`config.mk`:
```
export PLATFORM = ihp-sg13g2
export DESIGN_NAME = pc_ctrl_irq_stack
export DESIGN_NICKNAME = d
export VERILOG_FILES = /design/src/rtl/pc_ctrl_irq_stack.sv
export SDC_FILE = /design/constraint.sdc
export NUM_CORES = 1
export LEC_CHECK = 0
export BUFFER_PORTS_ARGS = -buffer_cell sg13g2_buf_2
export CAP_MARGIN = 20
export CORE_UTILIZATION = 50
export CTS_BUF_LIST = sg13g2_buf_4
export CTS_CLUSTER_DIAMETER = 200
export DETAILED_ROUTE_END_ITERATION = 12
export PLACE_DENSITY_LB_ADDON = 0.3
export SYNTH_ARGS = -nofsm -noshare
export SYNTH_HDL_FRONTEND = slang
export SYNTH_SLANG_ARGS = --single-unit
```
`constraint.sdc`:
```
create_clock -name clk_i -period 3.5 [get_ports clk_i]
set_input_delay 0 -clock clk_i [delete_from_list [all_inputs] [get_ports clk_i]]
set_output_delay 0 -clock clk_i [all_outputs]
set_load 0.02 [all_outputs]
```
`src/rtl/pc_ctrl_irq_stack.sv`:
```
// pc_ctrl_irq_stack: program-counter controller for the ez8 pipeline with an
// integrated return stack, prioritised vectored interrupts and kill generation.
// Optional feature: define PC_CTRL_STACK_WRAP_EN for a circular return stack
// that overwrites its oldest entry on overflow instead of faulting.
module pc_ctrl_irq_stack #(
    parameter int unsigned PC_W        = 12,
    parameter int unsigned STACK_DEPTH = 8,
    parameter int unsigned N_IRQ       = 4,
    parameter int unsigned VEC_BASE    = 4,
    parameter int unsigned VEC_STRIDE  = 2
) (
    input  logic                             clk_i,
    input  logic                             rst_ni,
    input  logic                             pause_i,
    input  logic                             skip_i,
    input  logic                             goto_i,
    input  logic                             call_i,
    input  logic                             ret_i,
    input  logic                             reti_i,
    input  logic [PC_W-1:0]                  goto_addr_i,
    input  logic [N_IRQ-1:0]                 irq_req_i,
    output logic [PC_W-1:0]                  pc_out_o,
    output logic                             kill_o,
    output logic                             save_accum_o,
    output logic [N_IRQ-1:0]                 irq_ack_o,
    output logic                             irq_en_o,
    output logic [$clog2(STACK_DEPTH+1)-1:0] stack_level_o,
    output logic                             stopped_o,
    output logic                             error_o
);

    localparam int unsigned LvlW = $clog2(STACK_DEPTH + 1);
    localparam int unsigned PtrW = $clog2(STACK_DEPTH);
    localparam int unsigned IdxW = (N_IRQ > 1) ? $clog2(N_IRQ) : 1;

`ifdef PC_CTRL_STACK_WRAP_EN
    localparam bit WrapEn = 1'b1;
`else
    localparam bit WrapEn = 1'b0;
`endif

    typedef enum logic [1:0] {StRun, StWait, StSave} state_e;

    state_e            state_q, state_d;
    logic [PC_W-1:0]   pc_q, pc_d;
    logic [1:0]        kill_q, kill_d;
    logic [LvlW-1:0]   level_q, level_d;
    logic [PtrW-1:0]   ptr_q, ptr_d;
    logic              irq_en_q, irq_en_d;
    logic [IdxW-1:0]   irq_sel_q, irq_sel_d;
    logic              stop_wait_q, stop_wait_d;
    logic              stopped_q, stopped_d;
    logic              error_q, error_d;
    logic              save_accum_q, save_accum_d;
    logic [N_IRQ-1:0]  irq_ack_q, irq_ack_d;

    logic [PC_W-1:0]   stack_q [STACK_DEPTH];

    logic              push, pop;
    logic              full, empty, overflow;
    logic [PtrW-1:0]   ptr_inc, ptr_dec;
    logic [IdxW-1:0]   lowest;
    logic [PC_W-1:0]   vec_pc;
    logic              pending;

    assign full     = (level_q == LvlW'(STACK_DEPTH));
    assign empty    = (level_q == '0);
    // Overflow only faults when the stack is not circular.
    assign overflow = full & ~WrapEn;
    assign ptr_inc  = (ptr_q == PtrW'(STACK_DEPTH - 1)) ? '0 : ptr_q + 1'b1;
    assign ptr_dec  = (ptr_q == '0) ? PtrW'(STACK_DEPTH - 1) : ptr_q - 1'b1;
    assign pending  = irq_en_q & (|irq_req_i);
    assign vec_pc   = PC_W'(VEC_BASE) + PC_W'(irq_sel_q) * PC_W'(VEC_STRIDE);

    // Lowest-index active request wins.
    always_comb begin
        lowest = '0;
        for (int i = N_IRQ - 1; i >= 0; i--) begin
            if (irq_req_i[i]) lowest = IdxW'(i);
        end
    end

    // State register.
    always_ff @(posedge clk_i or negedge rst_ni) begin
        if (!rst_ni) state_q <= StRun;
        else         state_q <= state_d;
    end

    // Next-state and datapath decision, first matching rule wins.
    always_comb begin
        state_d      = state_q;
        pc_d         = pc_q;
        kill_d       = kill_q;
        level_d      = level_q;
        ptr_d        = ptr_q;
        irq_en_d     = irq_en_q;
        irq_sel_d    = irq_sel_q;
        stop_wait_d  = stop_wait_q;
        stopped_d    = stopped_q;
        error_d      = error_q;
        save_accum_d = 1'b0;
        irq_ack_d    = '0;
        push         = 1'b0;
        pop          = 1'b0;

        if (!pause_i && !stopped_q) begin
            if (state_q == StSave) begin
                if (overflow) begin
                    error_d   = 1'b1;
                    stopped_d = 1'b1;
                end else begin
                    push = 1'b1;
                end
                pc_d         = vec_pc;
                kill_d       = {kill_q[0], 1'b1};
                save_accum_d = 1'b1;
                irq_ack_d    = N_IRQ'(1) << irq_sel_q;
                irq_en_d     = 1'b0;
                state_d      = StRun;
            end else if (state_q == StWait) begin
                if (skip_i && !kill_q[1]) pc_d = pc_q + 1'b1;
                kill_d  = {kill_q[0], 1'b1};
                state_d = StSave;
            end else if (skip_i && !kill_q[1]) begin
                if (pending) begin
                    kill_d    = 2'b11;
                    irq_sel_d = lowest;
                    state_d   = StSave;
                end else begin
                    kill_d = 2'b10;
                    pc_d   = pc_q + 1'b1;
                end
            end else if (goto_i && !kill_q[0]) begin
                if (call_i) begin
                    if (overflow) begin
                        error_d   = 1'b1;
                        stopped_d = 1'b1;
                    end else begin
                        push = 1'b1;
                    end
                end
                pc_d   = goto_addr_i;
                kill_d = {kill_q[0], 1'b1};
                if (pending) begin
                    irq_sel_d = lowest;
                    state_d   = StSave;
                end
            end else if ((ret_i || reti_i) && !kill_q[0]) begin
                if (empty) begin
                    if (ret_i) begin
                        stop_wait_d = 1'b1;
                    end else begin
                        error_d   = 1'b1;
                        stopped_d = 1'b1;
                    end
                end else begin
                    pop  = 1'b1;
                    pc_d = stack_q[ptr_dec];
                    if (ret_i) begin
                        if (pending) begin
                            irq_sel_d = lowest;
                            state_d   = StSave;
                        end
                    end else begin
                        // reti re-enables interrupts, so any request is pending.
                        irq_en_d = 1'b1;
                        if (|irq_req_i) begin
                            irq_sel_d = lowest;
                            state_d   = StSave;
                        end
                    end
                end
                kill_d = {kill_q[0], 1'b1};
            end else if (stop_wait_q) begin
                stopped_d   = 1'b1;
                stop_wait_d = 1'b0;
                kill_d      = {kill_q[0], 1'b1};
            end else begin
                if (pending) begin
                    kill_d    = {kill_q[0], 1'b1};
                    irq_sel_d = lowest;
                    state_d   = StWait;
                end else begin
                    kill_d = {kill_q[0], 1'b0};
                    pc_d   = pc_q + 1'b1;
                end
            end

            if (push) begin
                ptr_d = ptr_inc;
                // A circular stack saturates its level once full.
                if (!full) level_d = level_q + 1'b1;
            end else if (pop) begin
                ptr_d   = ptr_dec;
                level_d = level_q - 1'b1;
            end
        end
    end

    // Datapath and flag registers.
    always_ff @(posedge clk_i or negedge rst_ni) begin
        if (!rst_ni) begin
            pc_q         <= '0;
            kill_q       <= 2'b11;
            level_q      <= '0;
            ptr_q        <= '0;
            irq_en_q     <= 1'b1;
            irq_sel_q    <= '0;
            stop_wait_q  <= 1'b0;
            stopped_q    <= 1'b0;
            error_q      <= 1'b0;
            save_accum_q <= 1'b0;
            irq_ack_q    <= '0;
        end else begin
            pc_q         <= pc_d;
            kill_q       <= kill_d;
            level_q      <= level_d;
            ptr_q        <= ptr_d;
            irq_en_q     <= irq_en_d;
            irq_sel_q    <= irq_sel_d;
            stop_wait_q  <= stop_wait_d;
            stopped_q    <= stopped_d;
            error_q      <= error_d;
            save_accum_q <= save_accum_d;
            irq_ack_q    <= irq_ack_d;
        end
    end

    // Return-stack storage; validity is tracked by level_q, so no reset needed.
    always_ff @(posedge clk_i) begin
        if (push) stack_q[ptr_q] <= pc_q;
    end

    // Outputs.
    always_comb begin
        pc_out_o      = pc_q;
        kill_o        = kill_q[1];
        save_accum_o  = save_accum_q;
        irq_ack_o     = irq_ack_q;
        irq_en_o      = irq_en_q;
        stack_level_o = level_q;
        stopped_o     = stopped_q;
        error_o       = error_q;
    end

endmodule

```
`ihp-sg13g2_excerpts/config.mk`:
```
# Excerpt of ihp-sg13g2/config.mk
# A value set with ?= is a default, which the design's own settings replace.
export DONT_USE_CELLS += \
sg13g2_lgcp_1 \
sg13g2_sighold \
sg13g2_slgcp_1 \
sg13g2_dfrbp_2
export IO_PLACER_V ?= Metal2
export IO_PLACER_H ?= Metal3
export MIN_ROUTING_LAYER    ?= Metal2
export MAX_ROUTING_LAYER    ?= Metal5
```
`ihp-sg13g2_excerpts/tech.lef`:
```
# Excerpt of ihp-sg13g2/lef/sg13g2_tech.lef
LAYER Metal2
  TYPE ROUTING ;
  DIRECTION VERTICAL ;
  PITCH 0.48 ;
  WIDTH 0.20 ;
END Metal2
LAYER Metal3
  TYPE ROUTING ;
  DIRECTION HORIZONTAL ;
  PITCH 0.42 ;
  WIDTH 0.20 ;
END Metal3
LAYER Metal4
  TYPE ROUTING ;
  DIRECTION VERTICAL ;
  PITCH 0.48 ;
  WIDTH 0.20 ;
END Metal4
LAYER Metal5
  TYPE ROUTING ;
  DIRECTION HORIZONTAL ;
  PITCH 0.42 ;
  WIDTH 0.20 ;
END Metal5
# Excerpt of ihp-sg13g2/lef/sg13g2_stdcell.lef
SITE CoreSite
  CLASS CORE ;
  SIZE 0.48 BY 3.78 ;
END CoreSite
```
`ihp-sg13g2_excerpts/setRC.tcl`:
```
# Excerpt of ihp-sg13g2/setRC.tcl
# Resistance in kohm and capacitance in pF, per um of wire. Final timing uses extracted values instead.
set_layer_rc -layer Metal2 -resistance 2.53519E-03 -capacitance 1.69121E-04
set_layer_rc -layer Metal3 -resistance 1.54329E-03 -capacitance 1.82832E-04
set_layer_rc -layer Metal4 -resistance 6.31424E-04 -capacitance 1.66454E-04
set_layer_rc -layer Metal5 -resistance 6.84051E-04 -capacitance 8.57431E-05
set_wire_rc -signal -resistance 2.07259E-03 -capacitance 1.73072E-04
set_wire_rc -clock -resistance 2.48603E-03 -capacitance 1.44812E-04
```
`ihp-sg13g2_excerpts/cells.lib`:
```
/* An excerpt, not the whole library; the values are those that the flow read. Cells: for some kinds
   of gate, the type with the most total area after synthesis of run 1. Some cells of the worst
   setup path after synthesis of run 1 are included. Some of that path's arcs have their delay
   table, with only the index points near the path's slews and loads. Of an arc's conditions, only
   those that set its delay on the path are kept. Further tables are examples, with their first few
   index points only. Everything else is left out. */
/* ihp-sg13g2/lib/sg13g2_stdcell_typ_1p20V_25C.lib */
library (sg13g2_stdcell_typ_1p20V_25C) {
  delay_model : table_lookup;
  capacitive_load_unit (1,pf);
  leakage_power_unit : "1pW";
  time_unit : "1ns";
  voltage_unit : "1V";
  nom_temperature : 25;
  nom_voltage : 1.2;
  operating_conditions (sg13g2_stdcell_typ_1p20V_25C) {
    process : 1;
    temperature : 25;
    voltage : 1.2;
  }
  lu_table_template (TIMING_DELAY_7x7ds1) {
    variable_1 : input_net_transition;
    variable_2 : total_output_net_capacitance;
  }
  power_lut_template (passive_POWER_7x1ds1) {
    variable_1 : input_transition_time;
  }
  cell (sg13g2_a221oi_1) {
    area : 14.5152;
    pin (Y) {
      direction : "output";
      function : "!((A1*A2)+(B1*B2)+C1)";
      timing () {
        related_pin : "A2";
        timing_sense : negative_unate;
        timing_type : combinational;
        when : "(A1 * B1 * !B2 * !C1)";
        cell_rise (TIMING_DELAY_7x7ds1) {
          index_1 ("0.0966, 0.174");
          index_2 ("0.001, 0.0234");
          values ( \
            "0.148888, 0.349803", \
            "0.16945, 0.373222" \
          );
        }
      }
    }
    pin (A1) {
      direction : "input";
      capacitance : 0.00296655;
    }
    pin (A2) {
      direction : "input";
      capacitance : 0.00300247;
    }
    pin (B1) {
      direction : "input";
      capacitance : 0.00292453;
    }
    pin (B2) {
      direction : "input";
      capacitance : 0.00302059;
    }
    pin (C1) {
      direction : "input";
      capacitance : 0.0028559;
    }
  }
  cell (sg13g2_buf_4) {
    area : 14.5152;
    pin (X) {
      direction : "output";
      function : "A";
      timing () {
        related_pin : "A";
        timing_sense : positive_unate;
        timing_type : combinational;
        cell_fall (TIMING_DELAY_7x7ds1) {
          index_1 ("0.0966, 0.174");
          index_2 ("0.001, 0.0936");
          values ( \
            "0.0998451, 0.165055", \
            "0.124525, 0.191821" \
          );
        }
      }
    }
    pin (A) {
      direction : "input";
      capacitance : 0.00370215;
    }
  }
  cell (sg13g2_dfrbpq_1) {
    area : 48.9888;
    cell_leakage_power : 510.516;
    pin (Q) {
      direction : "output";
      function : "IQ";
      timing () {
        related_pin : "CLK";
        timing_sense : non_unate;
        timing_type : rising_edge;
        cell_rise (TIMING_DELAY_7x7ds1) {
          index_1 ("0.0186, 0.0966, 0.174");
          index_2 ("0.001, 0.0234, 0.039");
          values ( \
            "0.156312, 0.221556, 0.264872", \
            "0.193883, 0.259702, 0.303134", \
            "0.219552, 0.28525, 0.328671" \
          );
        }
      }
    }
    pin (CLK) {
      direction : "input";
      capacitance : 0.00276968;
      internal_power () {
        rise_power (passive_POWER_7x1ds1) {
          index_1 ("0.0186, 0.0966, 0.174");
          values ( \
            "0.0110468, 0.0106605, 0.0106869" \
          );
        }
      }
    }
    pin (D) {
      direction : "input";
      capacitance : 0.00141962;
    }
    pin (RESET_B) {
      direction : "input";
      capacitance : 0.00508666;
    }
    ff (IQ,IQN) {
      clear : "RESET_B'";
      clocked_on : "CLK";
      next_state : "D";
    }
  }
  cell (sg13g2_mux2_1) {
    area : 18.144;
    cell_leakage_power : 246.339;
    pin (X) {
      direction : "output";
      function : "(!S*A0)+(S*A1)";
      timing () {
        related_pin : "S";
        timing_sense : negative_unate;
        timing_type : combinational;
        when : "(A0 * !A1)";
        cell_rise (TIMING_DELAY_7x7ds1) {
          index_1 ("0.0186, 0.0966, 0.174");
          index_2 ("0.001, 0.0234, 0.039");
          values ( \
            "0.115562, 0.184804, 0.228487", \
            "0.148863, 0.218209, 0.261906", \
            "0.169573, 0.238893, 0.282511" \
          );
        }
      }
    }
    pin (A0) {
      direction : "input";
      capacitance : 0.00278055;
    }
    pin (A1) {
      direction : "input";
      capacitance : 0.00288461;
    }
    pin (S) {
      direction : "input";
      capacitance : 0.00505031;
    }
  }
  cell (sg13g2_nand2_1) {
    area : 7.2576;
    cell_leakage_power : 81.2456;
    pin (Y) {
      direction : "output";
      function : "!(A*B)";
    }
    pin (A) {
      direction : "input";
      capacitance : 0.00288593;
    }
    pin (B) {
      direction : "input";
      capacitance : 0.00297812;
    }
  }
  cell (sg13g2_nand4_1) {
    area : 10.8864;
    pin (Y) {
      direction : "output";
      function : "!(A*B*C*D)";
      timing () {
        related_pin : "C";
        timing_sense : negative_unate;
        timing_type : combinational;
        cell_fall (TIMING_DELAY_7x7ds1) {
          index_1 ("0.0186, 0.0966, 0.174");
          index_2 ("0.001, 0.0234");
          values ( \
            "0.0791897, 0.257114", \
            "0.10484, 0.287102", \
            "0.122763, 0.31317" \
          );
        }
      }
    }
    pin (A) {
      direction : "input";
      capacitance : 0.00287103;
    }
    pin (B) {
      direction : "input";
      capacitance : 0.00301034;
    }
    pin (C) {
      direction : "input";
      capacitance : 0.00302907;
    }
    pin (D) {
      direction : "input";
      capacitance : 0.00299934;
    }
  }
  cell (sg13g2_o21ai_1) {
    area : 9.072;
    cell_leakage_power : 126.64;
    pin (Y) {
      direction : "output";
      function : "!((A1+A2)*B1)";
    }
    pin (A1) {
      direction : "input";
      capacitance : 0.00337155;
    }
    pin (A2) {
      direction : "input";
      capacitance : 0.0033406;
    }
    pin (B1) {
      direction : "input";
      capacitance : 0.00320963;
    }
  }
}
```
* After elaboration in Yosys (flattened, before gate mapping) *
Memory sizes are Yosys's and may differ from the RTL's.
Cells that the tools add are included.

operators by class
  add/sub/neg operators = 6
  $mul = 0
  div/mod/pow operators = 0
  magnitude comparators = 0
  eq/ne operators = 25
  shift operators = 1
  mux-type cells = 94
  bitwise operators = 5
  reductions and logical operators = 27

operator list
  kind                                                             count
  12-bit 2-to-1 mux                                                9
  2-bit 2-to-1 mux                                                 26
  1-bit 2-to-1 mux                                                 50
  7-bit AND reduction                                              4
  4-bit 2-to-1 mux                                                 5
  12-bit by 1-bit adder with 12-bit output, second input constant  1
  3-bit 2-to-1 mux                                                 4
  2-bit != test, second input constant                             6
  4-bit != test, second input constant                             3
  5-bit != test, second input constant                             2
  7-bit != test, second input constant                             1
  6-bit by 1-bit != test with 1-bit output, second input constant  1
  6-bit != test, second input constant                             1
  6-bit AND reduction                                              1
  3-bit nonzero test                                               2
  6-bit nonzero test                                               1
  5-bit by 1-bit != test with 1-bit output, second input constant  1
  5-bit AND reduction                                              1
  3-bit by 3-bit adder with 4-bit output, first input constant     1
  4-bit by 1-bit adder with 4-bit output, second input constant    1
  4-bit equality test, second input constant                       1
  1-bit logical AND                                                4
  1-bit zero test                                                  4
  4-bit zero test                                                  1
  other kinds (22)                                                 27

storage, ports and cells
  flip-flop bits (word level) = 34
  latch bits = 0
  RAM bits = 96
  bits in read-only memories = 0
  output and inout port bits = 25
  memories = 1

memory list
  name     words  width  rd ports  clocked after Yosys merged registers in  write ports  RTL line  text
  stack_q  8      12     1         0                                        1            57        logic [PC_W-1:0] stack_q [STACK_DEPTH];

* Longest topological paths before layout *
Gate-level depths: netlist of run 1.

  depth in word-level cells = 11
  depth in mapped cells = 10
  gate-level depth less buffers = 6

* Least setup slack after synthesis of run 1 *
No wires, ideal clock.

  kind = register -> register
  start point = register kill_q[0]
  end point = memory stack_q[3][2]
  library setup time = 118 ps
  arrival time = 1326 ps
  data required time = 3382 ps
  setup slack = 2056 ps
  stages on the path, launching flop included = 10
  period minus slack after synthesis = 1444 ps
  cell sequence = dfrbpq_1 -> buf_8 -> and2_2 -> buf_8 -> nand4_1 -> a221oi_1 -> nor2b_2 -> nand3_1 -> buf_4 -> mux2_1

on the way
  longest elaborated chain between the ends = 10

ends and longest elaborated chain
  item                                    RTL line  text
  from (decl)                             46        logic [1:0] kill_q, kill_d;
  from (signal assigned)                  216       kill_q <= kill_d;
  1-bit zero test                         133       end else if (goto_i && !kill_q[0]) begin
  1-bit logical AND                       133
  1-bit 2-to-1 mux                        133
  1-bit 2-to-1 mux                        124       end else if (skip_i && !kill_q[1]) begin
  1-bit 2-to-1 mux                        120       end else if (state_q == StWait) begin
  1-bit 2-to-1 mux                        107       if (state_q == StSave) begin
  1-bit 2-to-1 mux (2 in series)          106       if (!pause_i && !stopped_q) begin
  1-bit 2-to-1 mux                        231       if (push) stack_q[ptr_q] <= pc_q;
  1-bit 2-to-1 mux (not written as such)  231
  to (decl)                               57

No other way between the ends. The select of a mux whose other input is x is not followed.

* Worst setup path in the final report of run 1 *
  start point = register state_q[1]
  end point = memory stack_q[3][0]

on the way
  longest elaborated chain between the ends = 7

ends and longest elaborated chain
  item                                            RTL line  text
  from (decl)                                     44        state_e state_q, state_d;
  from (signal assigned)                          85        if (!rst_ni) state_q <= StRun;
  from (signal assigned)                          86        else state_q <= state_d;
  2-bit by 1-bit equality test with 1-bit output  120
  1-bit 2-to-1 mux                                120
  1-bit 2-to-1 mux (*)                            107
  1-bit 2-to-1 mux (*) (2 in series)              106
  1-bit 2-to-1 mux (*)                            231
  1-bit 2-to-1 mux (not written as such) (*)      231

Mark *: on every way between the ends. The rest lies on a longest branch, timed or not. The select of a mux whose other input is x is not followed.

* Use of the excerpt's cells after synthesis of run 1 *
cells by type
  cell type                      count  area of all instances (µm²)
  dfrbpq_1                       130    6368.5
  mux2_1                         111    2014.0
  o21ai_1                        35     317.5
  nand2_1                        37     268.5
  a221oi_1                       17     246.8
  buf_4                          9      130.6
  nand4_1                        9      98.0
  types not in the excerpt (28)  278    3134.8
  all cells                      626    12578.8

* Cell delays on the worst setup path before layout of run 1 *
No wires, ideal clock.

launch
  kind = register -> register
  clock arrival at the launching flip-flop = 0.0000 ns

arc by arc
  cell type  arc     edge in and out  slew at the input (ns)  output load (pF)  cell delay (ns)  arrival at the output (ns)
  dfrbpq_1   CLK->Q  rise->rise       0.0000                  0.0087            0.1698           0.1698
  buf_8      A->X    rise->rise       0.0467                  0.0269            0.0797           0.2495
  and2_2     A->X    rise->rise       0.0281                  0.0087            0.0996           0.3491
  buf_8      A->X    rise->rise       0.0370                  0.0210            0.0726           0.4218
  nand4_1    C->Y    rise->fall       0.0249                  0.0058            0.1196           0.5413
  a221oi_1   A2->Y   fall->rise       0.1031                  0.0053            0.1894           0.7307
  nor2b_2    B_N->Y  rise->rise       0.1373                  0.0119            0.1622           0.8929
  nand3_1    C->Y    rise->fall       0.0694                  0.0136            0.1518           1.0447
  buf_4      A->X    fall->fall       0.1398                  0.0500            0.1488           1.1934
  mux2_1     S->X    fall->rise       0.0553                  0.0014            0.1325           1.3259

end of the path
  arrival time = 1.3259 ns
  data required time = 3.3822 ns
  setup slack = 2.0562 ns

==> results of run 1 <==
[path summary, 6_finish.rpt]
| check | startpoint | to | depth (start not counted) |
|---|---|---|---|
| max in group asynchronous | rst_ni | pc_out_o[1]$_DFFE_PN0P_ | 5 |
| max | state_q[1]$_DFFE_PN0P_ | stack_q[3][0]$_DFFE_PP_ | 7 |
| max reg2reg | state_q[1]$_DFFE_PN0P_ | stack_q[3][0]$_DFFE_PP_ | 7 |
| min reg2reg | error_o$_DFFE_PN0P_ | error_o$_DFFE_PN0P_ | 2 |
| min in group asynchronous | rst_ni | kill_q[0]$_DFFE_PN1P_ | 2 |
| min | reti_i | stopped_o$_DFFE_PN0P_ | 4 |
[worst min-delay path: stages]
cell      delay, ns
buf_2          0.07
a21o_1         0.10
a221oi_1       0.09
o21ai_1        0.09
[layer usage]
metal | track usage, % | wire length [µm]
Metal5 | 0 | 17
Metal4 | 0.261 | 1400
Metal3 | 14.1 | 11000
Metal2 | 23.2 | 12700
[final cells by class]
class                   instances  area share, %
flip-flops and latches        130           43.7
multi-input cells             421           38.2
repair buffers                120           7.76
clock buffers                  49           4.88
tie cells                      96           4.78
inverters                      17          0.635
clock inverters                 2         0.0747
[sequential cells by signal, indices dropped and copies added (netlist names)]
name           flops
stack_level_o      4
save_accum_o       1
kill_q             2
stopped_o          1
pc_out_o          12
error_o            1
stop_wait_q        1
stack_q           96
state_q            2
irq_ack_o          4
irq_sel_q          2
irq_en_o           1
ptr_q              3
[stage by stage]
step | hold WS (ns) | instance area, µm² | util [%] | cells | total power (µW)
2_1_floorplan | 0.0970 | 13300 | - | 721 | 2060
3_3_place_gp | 0.191 | 13500 | 55.3 | 765 | 2080
3_5_place_dp | 0.187 | 13500 | 55.3 | 765 | 2080
4_1_cts | 0.000620 | 14600 | 59.5 | 835 | 2990
5_1_grt | 0.00356 | 14600 | 59.5 | 835 | 3070
6_report | 0.0318 | 14600 | 59.5 | 835 | 2990
[cell families after synthesis]
logic type,Yosys count,share of synthesized area (%)
AO/OA/AOI/OAI,101,8.58
buffers and inverters,74,5.09
other,1,0.0577
multiplexers,128,21.2
flip-flops,130,50.6
AND/OR/NAND/NOR,178,12.9
XOR/XNOR,14,1.62
[synth_stat cells, types with 2 or more instances]
library cell / count
a21o_1: 12
a21oi_1: 24
a221oi_1: 17
a22oi_1: 12
and2_1: 10
and3_1: 5
and4_1: 2
buf_1: 34
buf_2: 11
buf_4: 9
buf_8: 3
dfrbpq_1: 130
inv_1: 17
mux2_1: 111
mux4_1: 17
nand2_1: 37
nand2b_1: 9
nand3_1: 16
nand3b_1: 7
nand4_1: 9
nor2_1: 29
nor2b_1: 13
nor3_1: 19
nor4_1: 8
o21ai_1: 35
or2_1: 6
or4_1: 4
xnor2_1: 9
xor2_1: 5
[where the power goes]
part / total (µW) / switching (µW) / internal, µW
sequential: 2000 / 1.06 / 2000
combinational: 81.3 / 50.1 / 31.1
clock: 910 / 398 / 511
==> reports/results.txt, run 1 <==
Die Ht: 194 µm
Vias per cell: 6.60
Final Net Count: 859
Synth Register Bits: 130
Reg2reg setup slack: 1.45 ns
Core ar.: 0.0245 mm²
Share of layout cells above drive strength 1: 12.1%
Worst Hold Class: input port to flip-flop
Skew-Pair Late Insertion Delay: 0.38 ns
Max-fanout violation count: 1
Pwr/cell area: 205 mW/mm²
Post-synthesis cell count: 626
Vias post-DR: 5511
Std-Cell Rows: 41
Area delta synth->final: 15.9%
Final worst slack: 1.45 ns
Full die area: 0.0375 mm²
Register area share after synthesis: 50.6%
Crit-path slowest cell: nand3_1
Hold buffers post-CTS: 19
Clock transition at path regs: 0.05 ns
Root buf cell: buf_4
Inserted Clock Buffers: 49
Area of the multi-input gates: 0.00556 mm²
Final ANT Viol Nets: 0
Most frequent cells in the layout: dfrbpq_1, mux2_1, tiehi, buf_1, buf_4
Pin count of the biggest net entering global routing: 17
Slew Limit Fails: 0
CP required: 3.75 ns
Total wire length: 25100 µm
Storage cell area: 0.00637 mm²
Vias in the first global route: 5644
Max cap viols: 0
Final worst-path cycle share: 58.4%
Antenna violations before repair: 0
Detail Placement HPWL: 18900 µm
Clock Tree Buf Depth: 3
Worst path arrival time: 2.30 ns
Status: finished, violations left
CP bufs+invs: 1
Starting density of the core: 51.4%
Setup TNS: 0 ns
Setup crit end kind: flip-flop
TritonRoute pass-1 iters: 5
Setup WS pre-CTS: 1.49 ns
Yosys warns: 1
Top-Level Pins: 49
Final Critical Period: 2.05 ns
Crit path kind: flip-flop to flip-flop
PortBufs: 48
Max Clock Freq: 0.489 GHz
Post-synth top area cell: dfrbpq_1
Most common cell after layout, fill and taps aside: dfrbpq_1
RSZ-0062 raised after global routing: no
Leak: 0.699 µW
Tap cells: 0
Worst slew pin tran: 0.500 ns
Clock Skews: 0.0190 ns
Die Wd: 194 µm
Critical Path Fanout Max: 8
Initial DRC count: 361
Synth Cell Area: 0.0126 mm²
Gpl congestion: 0.542
CTS resizes: 0
Antenna diode count: 0
Syn_area_per_cell: 20.1 µm²
CTS tree: built
Gr ovfl total: 0
Slew margin rel.: 80.1%
Drt drc: 0
Largest cells by area after synthesis: dfrbpq_1, mux2_1, mux4_1
First-pass GRT wire length: 39500 µm
Failing checks: max-fanout violations
Final setup viols: 0
GRT Util Overall: 9.15%
H-Tree Depth: 5
Avg WL per Cell: 30.1 µm
Netlist cell types: 35
Synth top area share: 50.6%
Postcts setup bufs: 0
Largest delay contributor family on the critical path: simple AND/OR/NAND/NOR gates
Fill count: 1241
CP Launch Type: flip-flop
Max rail drop VDD: 0.00388 V
Count of final hold-check violations: 0
Max incr delay on CP: 0.33 ns
CP cell instances: nand2b_1, nand4_1, a221oi_1, nor2b_2, nand3_1, buf_1, mux2_1
Ys flop type: dfrbpq_1
Clock sink total: 130
Note: power is estimated with default switching activity, not from simulation.
==> run 2: changes to the inputs <==
--- a/config.mk
+++ b/config.mk
@@ -5,6 +5,7 @@
 export SDC_FILE = /design/constraint.sdc
 export NUM_CORES = 1
 export LEC_CHECK = 0
+export ABC_AREA = 1
 export BUFFER_PORTS_ARGS = -buffer_cell sg13g2_buf_2
 export CAP_MARGIN = 20
 export CORE_UTILIZATION = 50
==> constraint.sdc (replaced) <==
create_clock -name clk_i -period 1.8 [get_ports clk_i]
set_input_delay 0 -clock clk_i [delete_from_list [all_inputs] [get_ports clk_i]]
set_output_delay 0 -clock clk_i [all_outputs]
set_load 0.02 [all_outputs]
==> run 2 against run 1 <==
Against the previous run: the flow still finishes with violations (max-fanout violations); register-to-register slack worse by 1.3 ns; flip-flop and latch count unchanged; setup slack lost 1.3 ns; final cell count grew 25%; sequential share of layout area increased by 0.35 points.
==> reports/results.txt, run 2 <==
RSZ-0062 raised after global routing: no
Initial DRC count: 368
Antenna violations before repair: 0
Share of layout cells above drive strength 1: 13.0%
Biggest register: stack_q
Max rail drop VDD: 0.0197 V
TritonRoute pass-1 iters: 7
Skew-Pair Late Insertion Delay: 0.39 ns
FF-to-FF End: pc_out_o[9]$_DFFE_PN0P_
Most frequent cells in the layout: nand2_1, o21ai_1, dfrbpq_1, tiehi, buf_1
Setup TNS: 0 ns
H-Tree Depth: 5
Tap cells: 0
Setup crit start: kill_q[0]$_DFFE_PN1P_
CTS tree: built
Total wire length: 25000 µm
Worst path arrival time: 1.93 ns
Post-synth top cells: nand2_1, o21ai_1, dfrbpq_1, nand3_1, inv_1
Antenna diode count: 0
Clock Skews: 0.0183 ns
Max-fanout violation count: 1
R2R depth: 10
Die Wd: 190 µm
Syn_area_per_cell: 15.3 µm²
Status: finished, violations left
Final Critical Period: 1.66 ns
Largest cells by area after synthesis: dfrbpq_1, nand2_1, o21ai_1
Post-synth top area cell: dfrbpq_1
Leak: 0.624 µW
Clock sink total: 130
Worst slew pin tran: 0.355 ns
Final Net Count: 1067
Count of final hold-check violations: 0
Slew margin rel.: 85.9%
Drt drc: 0
Final worst-path cycle share: 92.1%
Clock transition at path regs: 0.04 ns
CP required: 2.07 ns
Top-Level Pins: 49
Core ar.: 0.0234 mm²
Synth Register Bits: 130
Detail Placement HPWL: 18600 µm
Setup crit end kind: flip-flop
Worst Hold Class: input port to flip-flop
Vias in the first global route: 6137
Reg2reg setup slack: 0.14 ns
Placed inst area: 0.0133 mm²
Synth Cell Area: 0.0120 mm²
Synth top area share: 53.0%
Avg WL per Cell: 24.0 µm
Failing checks: max-fanout violations
Most common cell after layout, fill and taps aside: nand2_1
GRT Util Overall: 9.37%
First-pass GRT wire length: 39200 µm
Full die area: 0.0361 mm²
Fill count: 1245
Max cap viols: 0
Max reg flops: 96
Vias per cell: 5.86
PortBufs: 48
Starting density of the core: 51.4%
Area delta synth->final: 20.4%
Critical Path Fanout Max: 8
Register area share after synthesis: 53.0%
Inserted Clock Buffers: 49
Root buf cell: buf_4
Pwr/cell area: 687 mW/mm²
Netlist cell types: 28
Die Ht: 190 µm
Max Clock Freq: 0.603 GHz
Vias post-DR: 6111
Slew Limit Fails: 0
Clock Tree Buf Depth: 3
Gpl congestion: 0.477
Final ANT Viol Nets: 0
Final setup viols: 0
Std-Cell Rows: 40
Crit path kind: flip-flop to flip-flop
CP Launch Type: flip-flop
Post-synthesis cell count: 785
CP Capture Point: pc_out_o[9]$_DFFE_PN0P_
Ys flop type: dfrbpq_1
Gr ovfl total: 0
Finished Cell Area: 0.0145 mm²
Pin count of the biggest net entering global routing: 17
Yosys warns: 1
Worst reg2reg startpoint: kill_q[0]$_DFFE_PN1P_
Count leader, synth: nand2_1
-- run 2: changes by cell type after synthesis, moves of 16 or more --
cell / delta
a221oi_1: -16
mux4_1: -17
o21ai_1: +102
inv_1: +36
a22oi_1: +36
nand2_1: +137
nand3_1: +40
mux2_1: -111
-- run 2: per-stage QoR --
stage | total power, µW | setup slack [ns] | cells | util [%] | hold slack (ns)
global placement | 8110 | 0.185 | 959 | 56.8 | 0.213
floorplan | 7100 | 0.442 | 880 | - | 0.0970
detailed placement | 8140 | 0.0842 | 959 | 56.8 | 0.216
CTS | 9920 | 0.0593 | 1031 | 61.3 | 0.00152
global route | 10500 | 0.0167 | 1043 | 61.9 | 0.0170
finish | 9930 | 0.142 | 1043 | 61.9 | 0.0418
-- run 2: per-layer routing --
layer / global-route usage [%] / wire, µm
Metal2: 22.6 / 12700
Metal3: 15.6 / 11200
Metal5: 0 / 63
Metal4: 0 / 1100
-- run 2: kinds of logic (layout without fill, tap and decap cells) --
kind of cell	after synthesis	after routing	share of synthesized area, %
other cells	1	96	0.0605
xor+xnor	11	11	1.33
compound gates	212	212	16.9
simple gates	322	322	21.7
buf+inv	109	272	6.92
flops	130	130	53.0
-- run 2: timing repair --
item | CTS | global route
gates resized for setup | 0 | 4
hold endpoints to repair | 30 | 0
endpoints found under the setup margin | 0 | 57
hold buffers | 21 | 0
setup buffers | 0 | 12
-- run 2: area by class of cell --
cell class                      instances  area, µm²  area share (%)
Sequential cell                       130       6370            44.0
Multi-Input combinational cell        545       4800            33.2
Timing Repair Buffer                  161       1520            10.5
Clock buffer                           49        711            4.92
Tie cell                               96        697            4.82
Inverter                               60        343            2.37
Clock inverter                          2       10.9          0.0753
-- run 2: worst max-delay path: stages, from the launching register on --
cell and delay (ns):
dfrbpq_1 0.22, o21ai_1 0.18, inv_2 0.09, nand2_1 0.12
nand3_1 0.10, nand2_2 0.17, nor2_2 0.21, nand2_2 0.19
nor2_2 0.09, nand3b_1 0.08, a21o_1 0.10
-- run 2: worst min path at each step --
stage,start,cells after the start,end
finish,goto_addr_i[11],7,pc_out_o[11]$_DFFE_PN0P_
global route,goto_addr_i[11],7,pc_out_o[11]$_DFFE_PN0P_
CTS,goto_addr_i[11],7,pc_out_o[11]$_DFFE_PN0P_
detailed placement,rst_ni,1,stopped_o$_DFFE_PN0P_
global placement,rst_ni,1,stopped_o$_DFFE_PN0P_
floorplan,rst_ni,0,error_o$_DFFE_PN0P_
-- run 2: where the power goes --
group,switching [µW],total [µW],internal (µW)
Sequential,333,5280,4950
Combinational,1920,2900,974
Clock,760,1750,993
